`src/rtl/fifo_multi_channel.sv`:
```
// Multi-channel FIFO: NUM_CH independent queues of DEPTH words sharing one banked
// storage array, with per-channel occupancy flags, a registered read port and
// sticky overflow/underflow error reporting.
module fifo_multi_channel #(
    parameter int unsigned DATA_SIZE = 8,
    parameter int unsigned ADDR_SIZE = 4,
    parameter int unsigned NUM_CH    = 4,
    parameter int unsigned AF_MARGIN = 2,
    localparam int unsigned CH_W     = $clog2(NUM_CH),
    localparam int unsigned PW       = ADDR_SIZE + 1
) (
    input  logic                   clk,
    input  logic                   rst_n,
    input  logic                   wr_en,
    input  logic [CH_W-1:0]        wr_ch,
    input  logic [DATA_SIZE-1:0]   wr_data,
    input  logic                   rd_en,
    input  logic [CH_W-1:0]        rd_ch,
    output logic [DATA_SIZE-1:0]   rd_data,
    output logic                   rd_valid,
    output logic [NUM_CH-1:0]      full,
    output logic [NUM_CH-1:0]      empty,
    output logic [NUM_CH-1:0]      almost_full,
    output logic [NUM_CH*PW-1:0]   count,
    output logic                   ovf_err,
    output logic                   udf_err,
    input  logic                   clr_err
);

    localparam int unsigned DEPTH     = 1 << ADDR_SIZE;
    localparam int unsigned MEM_WORDS = NUM_CH * DEPTH;
    localparam int unsigned IDX_W     = CH_W + ADDR_SIZE;

    localparam logic [PW-1:0] CntZero  = '0;
    localparam logic [PW-1:0] CntOne   = PW'(1);
    localparam logic [PW-1:0] CntFull  = PW'(DEPTH);
    localparam logic [PW-1:0] CntAfThr = PW'(DEPTH - AF_MARGIN);

    logic [DATA_SIZE-1:0] mem_q [MEM_WORDS];

    logic [PW-1:0] wr_ptr_q [NUM_CH];
    logic [PW-1:0] wr_ptr_d [NUM_CH];
    logic [PW-1:0] rd_ptr_q [NUM_CH];
    logic [PW-1:0] rd_ptr_d [NUM_CH];
    logic [PW-1:0] cnt_q    [NUM_CH];
    logic [PW-1:0] cnt_d    [NUM_CH];

    logic [DATA_SIZE-1:0] rd_data_q, rd_data_d;
    logic                 rd_valid_q, rd_valid_d;
    logic                 ovf_err_q, ovf_err_d;
    logic                 udf_err_q, udf_err_d;

    logic                 wr_ch_ok, rd_ch_ok;
    logic                 wr_acc, rd_acc;
    logic [NUM_CH-1:0]    wr_sel, rd_sel;
    logic [IDX_W-1:0]     wr_idx, rd_idx;

    // Per-channel flags straight from the registered counts.
    always_comb begin
        full        = '0;
        empty       = '0;
        almost_full = '0;
        count       = '0;
        for (int unsigned i = 0; i < NUM_CH; i++) begin
            empty[i]           = (cnt_q[i] == CntZero);
            full[i]            = (cnt_q[i] == CntFull);
            almost_full[i]     = (cnt_q[i] >= CntAfThr);
            count[i*PW +: PW]  = cnt_q[i];
        end
    end

    // Acceptance decode; both sides judged against pre-edge flags.
    always_comb begin
        wr_ch_ok = (32'(wr_ch) < NUM_CH);
        rd_ch_ok = (32'(rd_ch) < NUM_CH);
        wr_acc   = wr_en && wr_ch_ok && !full[wr_ch];
        rd_acc   = rd_en && rd_ch_ok && !empty[rd_ch];
        wr_sel   = wr_acc ? (NUM_CH'(1) << wr_ch) : '0;
        rd_sel   = rd_acc ? (NUM_CH'(1) << rd_ch) : '0;
        wr_idx   = wr_acc ? {wr_ch, wr_ptr_q[wr_ch][ADDR_SIZE-1:0]} : '0;
        rd_idx   = rd_acc ? {rd_ch, rd_ptr_q[rd_ch][ADDR_SIZE-1:0]} : '0;
    end

    // Next-state for pointers, counts, read port and sticky errors.
    always_comb begin
        for (int unsigned i = 0; i < NUM_CH; i++) begin
            wr_ptr_d[i] = wr_ptr_q[i];
            rd_ptr_d[i] = rd_ptr_q[i];
            cnt_d[i]    = cnt_q[i];
            if (wr_sel[i]) wr_ptr_d[i] = wr_ptr_q[i] + CntOne;
            if (rd_sel[i]) rd_ptr_d[i] = rd_ptr_q[i] + CntOne;
            if (wr_sel[i] && !rd_sel[i]) cnt_d[i] = cnt_q[i] + CntOne;
            if (rd_sel[i] && !wr_sel[i]) cnt_d[i] = cnt_q[i] - CntOne;
        end
        // Storage read sees pre-edge contents, so a same-cycle write never leaks through.
        rd_data_d  = rd_acc ? mem_q[rd_idx] : rd_data_q;
        rd_valid_d = rd_acc;
        // Clear first so a coinciding rejection wins.
        ovf_err_d  = clr_err ? 1'b0 : ovf_err_q;
        udf_err_d  = clr_err ? 1'b0 : udf_err_q;
        if (wr_en && !wr_acc) ovf_err_d = 1'b1;
        if (rd_en && !rd_acc) udf_err_d = 1'b1;
    end

    // Control state with asynchronous reset.
    always_ff @(posedge clk or negedge rst_n) begin
        if (!rst_n) begin
            for (int unsigned i = 0; i < NUM_CH; i++) begin
                wr_ptr_q[i] <= '0;
                rd_ptr_q[i] <= '0;
                cnt_q[i]    <= '0;
            end
            rd_data_q  <= '0;
            rd_valid_q <= 1'b0;
            ovf_err_q  <= 1'b0;
            udf_err_q  <= 1'b0;
        end else begin
            for (int unsigned i = 0; i < NUM_CH; i++) begin
                wr_ptr_q[i] <= wr_ptr_d[i];
                rd_ptr_q[i] <= rd_ptr_d[i];
                cnt_q[i]    <= cnt_d[i];
            end
            rd_data_q  <= rd_data_d;
            rd_valid_q <= rd_valid_d;
            ovf_err_q  <= ovf_err_d;
            udf_err_q  <= udf_err_d;
        end
    end

    // Storage array; contents deliberately survive reset.
    always_ff @(posedge clk) begin
        if (wr_acc) mem_q[wr_idx] <= wr_data;
    end

    assign rd_data  = rd_data_q;
    assign rd_valid = rd_valid_q;
    assign ovf_err  = ovf_err_q;
    assign udf_err  = udf_err_q;

endmodule

```
`config.mk`:
```
export PLATFORM = asap7
export DESIGN_NAME = fifo_multi_channel
export DESIGN_NICKNAME = d
export VERILOG_FILES = /design/src/rtl/fifo_multi_channel.sv
export SDC_FILE = /design/constraint.sdc
export NUM_CORES = 1
export LEC_CHECK = 0
export BUFFER_PORTS_ARGS = -buffer_cell BUFx2_ASAP7_75t_R
export CORE_MARGIN = 2
export CORE_UTILIZATION = 65
export CORNER = BC
export DETAILED_ROUTE_END_ITERATION = 10
export PLACE_DENSITY = 0.93
export RECOVER_POWER = 50
export SETUP_SLACK_MARGIN = 15.0
export SLEW_MARGIN = 20
export SYNTH_ARGS = -nofsm -noshare
export SYNTH_HDL_FRONTEND = slang
export SYNTH_SLANG_ARGS = --single-unit
```
`constraint.sdc`:
```
# times in ps, capacitances in fF
create_clock -name clk -period 1120 [get_ports clk]
set_input_delay 224 -clock clk [delete_from_list [all_inputs] [get_ports clk]]
set_output_delay 224 -clock clk [all_outputs]
set_load 5 [all_outputs]
```
==> results.cfg, run 1 <==
[outcome]
status = finished clean

[sta]
holdWs_ps = 42.2
worstMarginPinSlew_ps = 261
setup-violations-final = 0
final.setup_skew_ps = 11.6
grt_setup_unrepaired = no
final_hold_violations = 0
final_min_period_over_clock_period = 0.744
drv_slew = 0
fmax_mhz = 1200
post-route-min-period_ps = 833
setup_total_negative_slack_ps = 0
max-slew-margin-rel = 0.183

[critical_path]
critical_path.slowest_cell = NAND2x2_ASAP7_75t_R
crit_path_start = rd_ch[1]
cp_cell_instances = BUFx2, INVx1, AND3x1, OR5x1, INVx3, NAND2x2, BUFx6f, AO221x1, OA211x2, OA21x2, AOI221x1, AO211x2
worst-setup-path-type = primary input to flip-flop
worst_ep_required_ps = 1188
worst_r2r_path_depth = 11
cp-start-kind = primary input
setup.worst_path.end_class = flip-flop
critical_path.reg2reg.endpoint = rd_data[3]
maximum_net_fanout_on_the_critical_path = 99
flop2flop_setup_slack_ps = 448
critical_path.reg2reg.startpoint = count[5]
worst-endpoint-arrival_ps = 901
max_stage_delay_ps = 118

[power]
total_power_mw = 3.16
worst_ir_drop_vdd_mv = 2.85
power.density_cell_area_mw_per_mm2 = 7860
power.leakage_nw = 239

[placement]
routabilityCongestion = 0.620
portBuffers = 59
dp_hpwl_mm = 5.89

[route]
drt_drc_violations_left = 0
wl_mm = 9.40
top_layer = M7
antenna_left = 0
m2Wirelength_mm = 2.78
dr.pass1.iters = 7
drt-wirelength-per-cell_um = 3.08
m3WireLength_mm = 4.53
m4WireLength_mm = 1.79
initialDrtViolationCount = 1083
vias = 28500
via_per_inst = 9.34

[finish]
diodes = 0
layout-area-overhead-vs-synth_pct = 1.15
layout.filler_cells = 2635
fin_nets = 2870
layout-drive-gt1-share = 0.163

[floorplan]
floorplan.initialDensity = 0.663
die-area_um2 = 824
rows = 90
coreArea_um2 = 598
boundaryPins = 60
die-height_um = 28.7
chipWidth_um = 28.7

[global_route]
total_congestion_overflow_after_global_routing = 0
grt_start_max_net_pins = 105
grt_first_pass_wirelength_mm = 14.0
grt_use_total = 0.129
number_of_global_route_vias_before_repair = 25000

[clock_network]
hold_buffers = 0
clock_latency_ps = 82
clkTransAtPathRegs_ps = 15
ctsHtreeMaxLevel = 1
buffers_inserted_during_post_cts_setup_optimization = 0
cts_repair_resize_count = 0
cts_buffers = 29
number_of_sinks_on_the_clock_net = 575
tritoncts = built
cts-root-buf = BUFx8_ASAP7_75t_R
clockBufferDepth = 3

[yosys]
synth.cell_area_um2 = 397
postSynthRegisterBits = 575
postSynthAreaPerCell_um2 = 0.134
syn-instance-count = 2965
ys_dominant_reg_cell = DFFHQNx1_ASAP7_75t_R
post_synth_num_cell_types = 42
ys_seq_area_frac = 0.436
yosysWarningCount = 1
async_set_or_reset_flop_fraction_in_the_synthesized_netlist = 0.110

[hold_path]
min-delay-start = wr_ptr_q[8]
worstHoldPathType = flip-flop to flip-flop
timing.hold.worst_path_depth = 1
whs_endpoint = wr_ptr_q[8]

[run]
maxCapViolCount = 0
[cell usage in the layout, fill, tap and decap left out, drive strengths merged, types with 7 or more instances in the layout]
master	netlist	routed
AND2	94	94
XNOR2	32	32
AO221	88	88
NAND2	77	77
DFFASRHQN	63	63
AO211	11	11
AND3	177	177
NOR2	489	489
OR4	10	10
AO21	657	657
BUF	281	113
OA21	101	101
AO32	75	75
OR3	67	67
DFFHQN	512	512
XOR2	9	9
OA211	77	77
AOI211	11	11
AOI221	7	7
INV	73	81
TIEHI	1	63
OR2	10	10
[stage by stage]
| stage | util | cell area (um2) | cells | setup WS [ps] |
|---|---|---|---|---|
| 6_report | 0.671 | 401 | 3047 | 287 |
| 5_1_grt | 0.671 | 401 | 3047 | 292 |
| 4_1_cts | 0.672 | 402 | 3047 | 392 |
| 3_5_place_dp | 0.650 | 389 | 2996 | 313 |
| 3_3_place_gp | 0.650 | 389 | 2996 | 312 |
| 2_1_floorplan | - | 400 | 3027 | 569 |
[cell usage after synthesis (all sizes together), types with 2 or more instances]
library cell  instances  area share
AND2                 94       0.021
AND3                177       0.039
AND4                  6      0.0015
AND5                  6      0.0035
AO21                657        0.14
AO211                11      0.0065
AO22                  5      0.0017
AO221                88       0.032
AO32                 75       0.022
AOI21                 2     0.00059
AOI211               11      0.0049
AOI221                7      0.0036
BUF                 281       0.054
DFFASRHQN            63       0.060
DFFHQN              512        0.38
FA                    6      0.0031
INV                  73      0.0081
MAJ                   2     0.00066
NAND2                77       0.017
NAND3                 3      0.0012
NOR2                489        0.11
NOR3                  2     0.00081
OA21                101       0.026
OA211                77       0.023
OA221                 2      0.0012
OAI21                 6      0.0018
OR2                  10      0.0022
OR3                  67       0.015
OR4                  10      0.0026
XNOR2                32       0.013
XOR2                  9      0.0036
[critical path: cells and delay by family]
kind                   cells  cell delay (ps)
buffers and inverters      4              245
AND/OR/NAND/NOR            3              214
AO/OA/AOI/OAI              5              108
[sequential cells by signal, summed over array words and instances, names as in the netlist]
name	count
udf_err	1
rd_valid	1
wr_ptr_q	16
rd_ptr_q	16
count	20
ovf_err	1
rd_data	8
mem_q	512
[layout make-up]
cell class / instances / area (um2) / share of cell area
Multi-Input combinational cell: 2035 / 198 / 0.494
Sequential cell: 575 / 173 / 0.431
Clock buffer: 43 / 12.4 / 0.0308
Timing Repair Buffer: 70 / 5.38 / 0.0134
Tap cell: 180 / 5.25 / 0.0131
Inverter: 73 / 3.22 / 0.00803
Tie cell: 63 / 2.76 / 0.00687
Clock inverter: 8 / 0.816 / 0.00203
[cell families after synthesis]
logic type      share of synthesized area
buf+inv                            0.0621
other cells                      0.000110
fa+ha+maj                         0.00375
compound gates                      0.269
simple gates                        0.212
xor+xnor                           0.0166
flops                               0.436
[report_power, final]
part	total, mW	switching (mW)	internal [mW]
Sequential	1.46	0.212	1.24
Clock	0.600	0.279	0.320
Combinational	1.10	0.523	0.576
Total	3.16	1.02	2.14
[routing by layer]
metal | vias up | global-route usage
M6 | 2 | 0.000809
M3 | 3049 | 0.264
M2 | 15100 | 0.295
M4 | 298 | 0.0462
M7 | - | 0.000202
M5 | 12 | 0.0250
M1 | 10000 | -
[how the worst max path moves through the flow]
stage,slack (ps),end,depth (start not counted)
after floorplan,569,count[13],15
after global placement,312,rd_data[1],12
after detailed placement,313,rd_data[3],12
after CTS,392,rd_data[3],12
after global routing,292,rd_data[6],12
final,287,rd_data[3],12
Power figures use the tool's default switching activity.
==> run 2: changes to the inputs <==
--- a/config.mk
+++ b/config.mk
@@ -7,10 +7,10 @@
 export LEC_CHECK = 0
 export BUFFER_PORTS_ARGS = -buffer_cell BUFx2_ASAP7_75t_R
 export CORE_MARGIN = 2
-export CORE_UTILIZATION = 65
+export CORE_UTILIZATION = 63
 export CORNER = BC
 export DETAILED_ROUTE_END_ITERATION = 10
-export PLACE_DENSITY = 0.93
+export PLACE_DENSITY = 0.91
 export RECOVER_POWER = 50
 export SETUP_SLACK_MARGIN = 15.0
 export SLEW_MARGIN = 20
==> constraint.sdc (replaced) <==
# times in ps, capacitances in fF
create_clock -name clk -period 794 [get_ports clk]
set_input_delay 158.8 -clock clk [delete_from_list [all_inputs] [get_ports clk]]
set_output_delay 158.8 -clock clk [all_outputs]
set_load 5 [all_outputs]
==> run 2 against run 1 <==
  * Global-route usage decreased by 0.57 points
  * Clock skew decreased by 1.4 ps
  * First-iteration DRC count decreased by 11%
  * Sequential share of layout area about the same
  * Non-clock buffer count increased by 2
  * Hold slack got worse by 0.95 ps
  * Sequential cell count unchanged
  * Clock-buffer cell count increased by 1
  * Wire length decreased by 1.7%
  * Combinational power increased by 42%
  * Worst setup slack got worse by 120 ps
  * Die area increased by 2.7%
  * Highest routed layer is now M6
==> results.cfg, run 2 (synthesis results as in run 1) <==
[outcome]
status = finished clean

[finish]
fin_nets = 2871
diodes = 0
final_common_cell = AO21x1_ASAP7_75t_R
postLayoutCellArea_um2 = 402
layout.filler_cells = 2711
layout-drive-gt1-share = 0.163
registers.top_by_ff_count = mem_q
layout_common_cells = AO21x1_ASAP7_75t_R, DFFHQNx1_ASAP7_75t_R, NOR2x1_ASAP7_75t_R, AND3x1_ASAP7_75t_R, OA21x2_ASAP7_75t_R
largest_register_ffs = 512
layout-area-overhead-vs-synth_pct = 1.19

[power]
total_power_mw = 4.42
worst_ir_drop_vdd_mv = 4.01
power.leakage_nw = 239
power.density_cell_area_mw_per_mm2 = 11000

[placement]
portBuffers = 59
placed_cell_area_um2 = 389
routabilityCongestion = 0.612
dp_hpwl_mm = 5.77

[clock_network]
tritoncts = built
clockBufferDepth = 3
number_of_sinks_on_the_clock_net = 575
buffers_inserted_during_post_cts_setup_optimization = 0
clkTransAtPathRegs_ps = 15
cts_buffers = 28
ctsHtreeMaxLevel = 1
cts_repair_resize_count = 0
cts-root-buf = BUFx8_ASAP7_75t_R
hold_buffers = 0
clock_latency_ps = 79

[sta]
final_hold_violations = 0
max-slew-margin-rel = 0.232
setup_total_negative_slack_ps = 0
setup-violations-final = 0
worstMarginPinSlew_ps = 246
drv_slew = 0
holdWs_ps = 41.3
fmax_mhz = 1600
post-route-min-period_ps = 623
grt_setup_unrepaired = no
final.setup_skew_ps = 10.2
final_min_period_over_clock_period = 0.785

[critical_path]
cp_cell_instances = BUFx2, INVx1, AND3x1, OR5x1, INVx1, BUFx6f, AND2x4, AO221x1, OA211x2, OR3x1, AOI221x1, AO211x2
crit_path_frequent_cell = INVx1_ASAP7_75t_R
critical_path.top_delay_family = buffers and inverters
worstPathBufferInverterCount = 4
maximum_net_fanout_on_the_critical_path = 86
max_stage_delay_ps = 63
critical_path.slowest_cell = OR5x1_ASAP7_75t_R
worst-endpoint-arrival_ps = 684
cp-start-kind = primary input
worst_ep_required_ps = 854
setup.worst_path.end_class = flip-flop
worst-setup-path-type = primary input to flip-flop

[route]
m3WireLength_mm = 4.50
vias = 28200
m2Wirelength_mm = 2.80
wl_mm = 9.24
drt-wirelength-per-cell_um = 3.02
initialDrtViolationCount = 960
antenna_left = 0
dr.pass1.iters = 5
via_per_inst = 9.23
m4WireLength_mm = 1.65
drt_drc_violations_left = 0

[floorplan]
rows = 92
floorplan.initialDensity = 0.639
boundaryPins = 60
chipWidth_um = 29.1
coreArea_um2 = 621
die-height_um = 29.1
die-area_um2 = 847

[global_route]
grt_start_max_net_pins = 172
grt_first_pass_wirelength_mm = 13.8
number_of_global_route_vias_before_repair = 24600
total_congestion_overflow_after_global_routing = 0
grt_use_total = 0.124

[hold_path]
worstHoldPathType = flip-flop to flip-flop

[run]
maxCapViolCount = 0
run 2: cell types whose count changed in the layout (fill, tap and decap cells not counted), sizes merged:
cell	delta
INV	-1
BUF	+3
CKINVDC	+1
run 2: path summary, 6_finish.rpt:
kind / start / endpoint / slack [ps] / cells past startpoint
max in group asynchronous: rst_n / rd_data[2] / 619 / 1
worst min-delay path: wr_ptr_q[8] / wr_ptr_q[8] / 41 / 1
worst max register to register: count[5] / rd_data[4] / 265 / 11
worst max-delay path: rd_ch[1] / rd_data[4] / 171 / 12
min in group asynchronous: rst_n / count[0] / 117 / 1
worst min register to register: wr_ptr_q[8] / wr_ptr_q[8] / 41 / 1
run 2: cell type report:
type                            count  area [um2]  share of cell area
Inverter                           73        3.19             0.00795
Clock inverter                      8       0.933             0.00232
Tap cell                          184        5.37              0.0134
Clock buffer                       44        11.8              0.0293
Multi-Input combinational cell   2035         198               0.494
Timing Repair Buffer               72        5.85              0.0146
Tie cell                           63        2.76             0.00686
Sequential cell                   575         173               0.431
run 2: routing by layer:
| metal | GRT usage | part of all wire |
|---|---|---|
| M2 | 0.283 | 0.30 |
| M4 | 0.0379 | 0.18 |
| M6 | 0 | 0.00087 |
| M7 | 0 | 0 |
| M3 | 0.256 | 0.49 |
| M5 | 0.0238 | 0.030 |
run 2: per-stage QoR:
| step | setup slack, ps | std cells | utilization |
|---|---|---|---|
| final | 171 | 3054 | 0.647 |
| after global routing | 184 | 3054 | 0.647 |
| after CTS | 224 | 3053 | 0.647 |
| after detailed placement | 147 | 3001 | 0.626 |
| after global placement | 158 | 3001 | 0.626 |
| after floorplan | 308 | 3027 | - |
run 2: power by group:
group / leakage, nW / internal (mW) / switching (mW) / total (mW)
Sequential: 75.8 / 1.76 / 0.291 / 2.05
Clock: 12.1 / 0.424 / 0.387 / 0.811
Combinational: 151 / 0.815 / 0.748 / 1.56
==> run 3: changes to the inputs <==
--- a/config.mk
+++ b/config.mk
@@ -7,10 +7,10 @@
 export LEC_CHECK = 0
 export BUFFER_PORTS_ARGS = -buffer_cell BUFx2_ASAP7_75t_R
 export CORE_MARGIN = 2
-export CORE_UTILIZATION = 63
+export CORE_UTILIZATION = 57
 export CORNER = BC
 export DETAILED_ROUTE_END_ITERATION = 10
-export PLACE_DENSITY = 0.91
+export PLACE_DENSITY = 0.88
 export RECOVER_POWER = 50
 export SETUP_SLACK_MARGIN = 15.0
 export SLEW_MARGIN = 20
==> constraint.sdc (replaced) <==
# times in ps, capacitances in fF
create_clock -name clk -period 570 [get_ports clk]
set_input_delay 114 -clock clk [delete_from_list [all_inputs] [get_ports clk]]
set_output_delay 114 -clock clk [all_outputs]
set_load 5 [all_outputs]
==> run 3 against run 2 <==
  * Critical endpoint is now rd_data[3]
  * Wire length grew 1.8%
  * Hold slack better by 1.7 ps
  * First-iteration DRC count grew 2.3%
  * Largest power group unchanged
  * Non-clock buffer count is 13 higher
  * Sequential power up 39%
==> results.cfg, run 3 (synthesis results as in run 1) <==
[global_route]
grt_start_max_net_pins = 77
total_congestion_overflow_after_global_routing = 0
grt_first_pass_wirelength_mm = 14.1
number_of_global_route_vias_before_repair = 24900
grt_use_total = 0.117

[finish]
largest_register_ffs = 512
postLayoutCellArea_um2 = 404
final_common_cell = AO21x1_ASAP7_75t_R
layout-drive-gt1-share = 0.167
postLayoutCoreUtil = 0.586
layout-area-overhead-vs-synth_pct = 1.71
layout_common_cells = AO21x1_ASAP7_75t_R, DFFHQNx1_ASAP7_75t_R, NOR2x1_ASAP7_75t_R, AND3x1_ASAP7_75t_R, OA21x2_ASAP7_75t_R
fin_nets = 2885
layout.filler_cells = 3134
registers.top_by_ff_count = mem_q
diodes = 0

[run]
maxCapViolCount = 0

[sta]
fmax_mhz = 2140
post-route-min-period_ps = 466
final_hold_violations = 0
final.setup_skew_ps = 13.2
grt_setup_unrepaired = no
setup_total_negative_slack_ps = 0
setup_ws_ps = 104
worstMarginPinSlew_ps = 242
final_min_period_over_clock_period = 0.818
max-slew-margin-rel = 0.244
drv_slew = 0
setup-violations-final = 0

[clock_network]
tritoncts = built
clockBufferDepth = 3
cts_repair_resize_count = 0
cts-root-buf = BUFx8_ASAP7_75t_R
cts_buffers = 29
buffers_inserted_during_post_cts_setup_optimization = 0
clkTransAtPathRegs_ps = 17
number_of_sinks_on_the_clock_net = 575
clock_latency_ps = 85
ctsHtreeMaxLevel = 1
hold_buffers = 0

[hold_path]
min-delay-start = wr_ptr_q[8]
worstHoldPathType = flip-flop to flip-flop

[power]
worst_ir_drop_vdd_mv = 6.60
total_power_mw = 6.13
power.leakage_nw = 239
power.density_cell_area_mw_per_mm2 = 15200

[outcome]
status = finished clean

[floorplan]
floorplan.initialDensity = 0.576
coreArea_um2 = 689
boundaryPins = 60
die-height_um = 30.4
die-area_um2 = 923
chipWidth_um = 30.4
rows = 97

[route]
wl_mm = 9.40
dr.pass1.iters = 4
vias = 28300
drt-wirelength-per-cell_um = 3.01
via_per_inst = 9.06
initialDrtViolationCount = 982
drt_drc_violations_left = 0
antenna_left = 0

[critical_path]
worst_ep_required_ps = 632
maximum_net_fanout_on_the_critical_path = 69
cp-start-kind = primary input
critical_path.reg2reg.startpoint = count[12]
worst-setup-path-type = primary input to flip-flop
crit_path_start = rd_ch[0]
worst-endpoint-arrival_ps = 528
setup.worst_path.end_class = flip-flop

[placement]
dp_hpwl_mm = 6.07
post-place-ws_ps = 75.8
placed_cell_area_um2 = 392
portBuffers = 59
routabilityCongestion = 0.620
run 3: changes by cell type in the layout (fill, tap and decap cells not counted), sizes merged:
cell  change
BUF      +10
INV       +4
run 3: power by group:
part           internal (mW)  switching (mW)  total (mW)
Sequential              2.45           0.407        2.85
Clock                  0.551           0.548        1.10
Combinational           1.14            1.04        2.18
run 3: path summary, 6_finish.rpt:
| kind | cells past startpoint | slack, ps | end |
|---|---|---|---|
| worst max-delay path | 12 | 104 | rd_data[3] |
| worst min-delay path | 1 | 43 | wr_ptr_q[8] |
| worst max register to register | 11 | 118 | rd_data[3] |
| worst min register to register | 1 | 43 | wr_ptr_q[8] |
| max in group asynchronous | 1 | 440 | rd_data[7] |
| min in group asynchronous | 1 | 71 | count[4] |
run 3: metal layers:
metal | wire length (um) | up-vias | part of all wire | GRT usage
M1 | - | 10100 | - | -
M6 | 2 | 0 | 0.00021 | 0
M2 | 2880 | 15300 | 0.31 | 0.265
M5 | 221 | 6 | 0.024 | 0.0174
M4 | 1670 | 212 | 0.18 | 0.0423
M3 | 4630 | 2731 | 0.49 | 0.242
M7 | 0 | - | 0 | 0
run 3: critical path, cell delays in order:
cell	delay, ps
BUFx2_ASAP7_75t_R	28
INVx1_ASAP7_75t_R	47
AND3x1_ASAP7_75t_R	31
OR5x2_ASAP7_75t_R	18
INVx1_ASAP7_75t_R	34
BUFx3_ASAP7_75t_R	41
AO32x1_ASAP7_75t_R	47
AO21x1_ASAP7_75t_R	16
OA211x2_ASAP7_75t_R	27
OA211x2_ASAP7_75t_R	23
AOI211x1_ASAP7_75t_R	15
AO211x2_ASAP7_75t_R	22
run 3: area by class of cell:
| class | count | area, um2 | share of cell area |
|---|---|---|---|
| clock buffer | 41 | 10.9 | 0.0270 |
| clock inverter | 12 | 1.27 | 0.00314 |
| inverter | 73 | 3.19 | 0.00791 |
| multi-input combinational | 2035 | 198 | 0.492 |
| sequential | 575 | 173 | 0.429 |
| tap | 243 | 7.09 | 0.0176 |
| tie | 63 | 2.76 | 0.00683 |
| timing repair buffer | 85 | 6.79 | 0.0168 |
run 3: stage by stage:
stage	hold slack [ps]	instances
detailed placement	42.8	3074
CTS	42.9	3127
global placement	41.6	3074
finish	43.0	3127
floorplan	39.7	3027
global route	44.0	3127
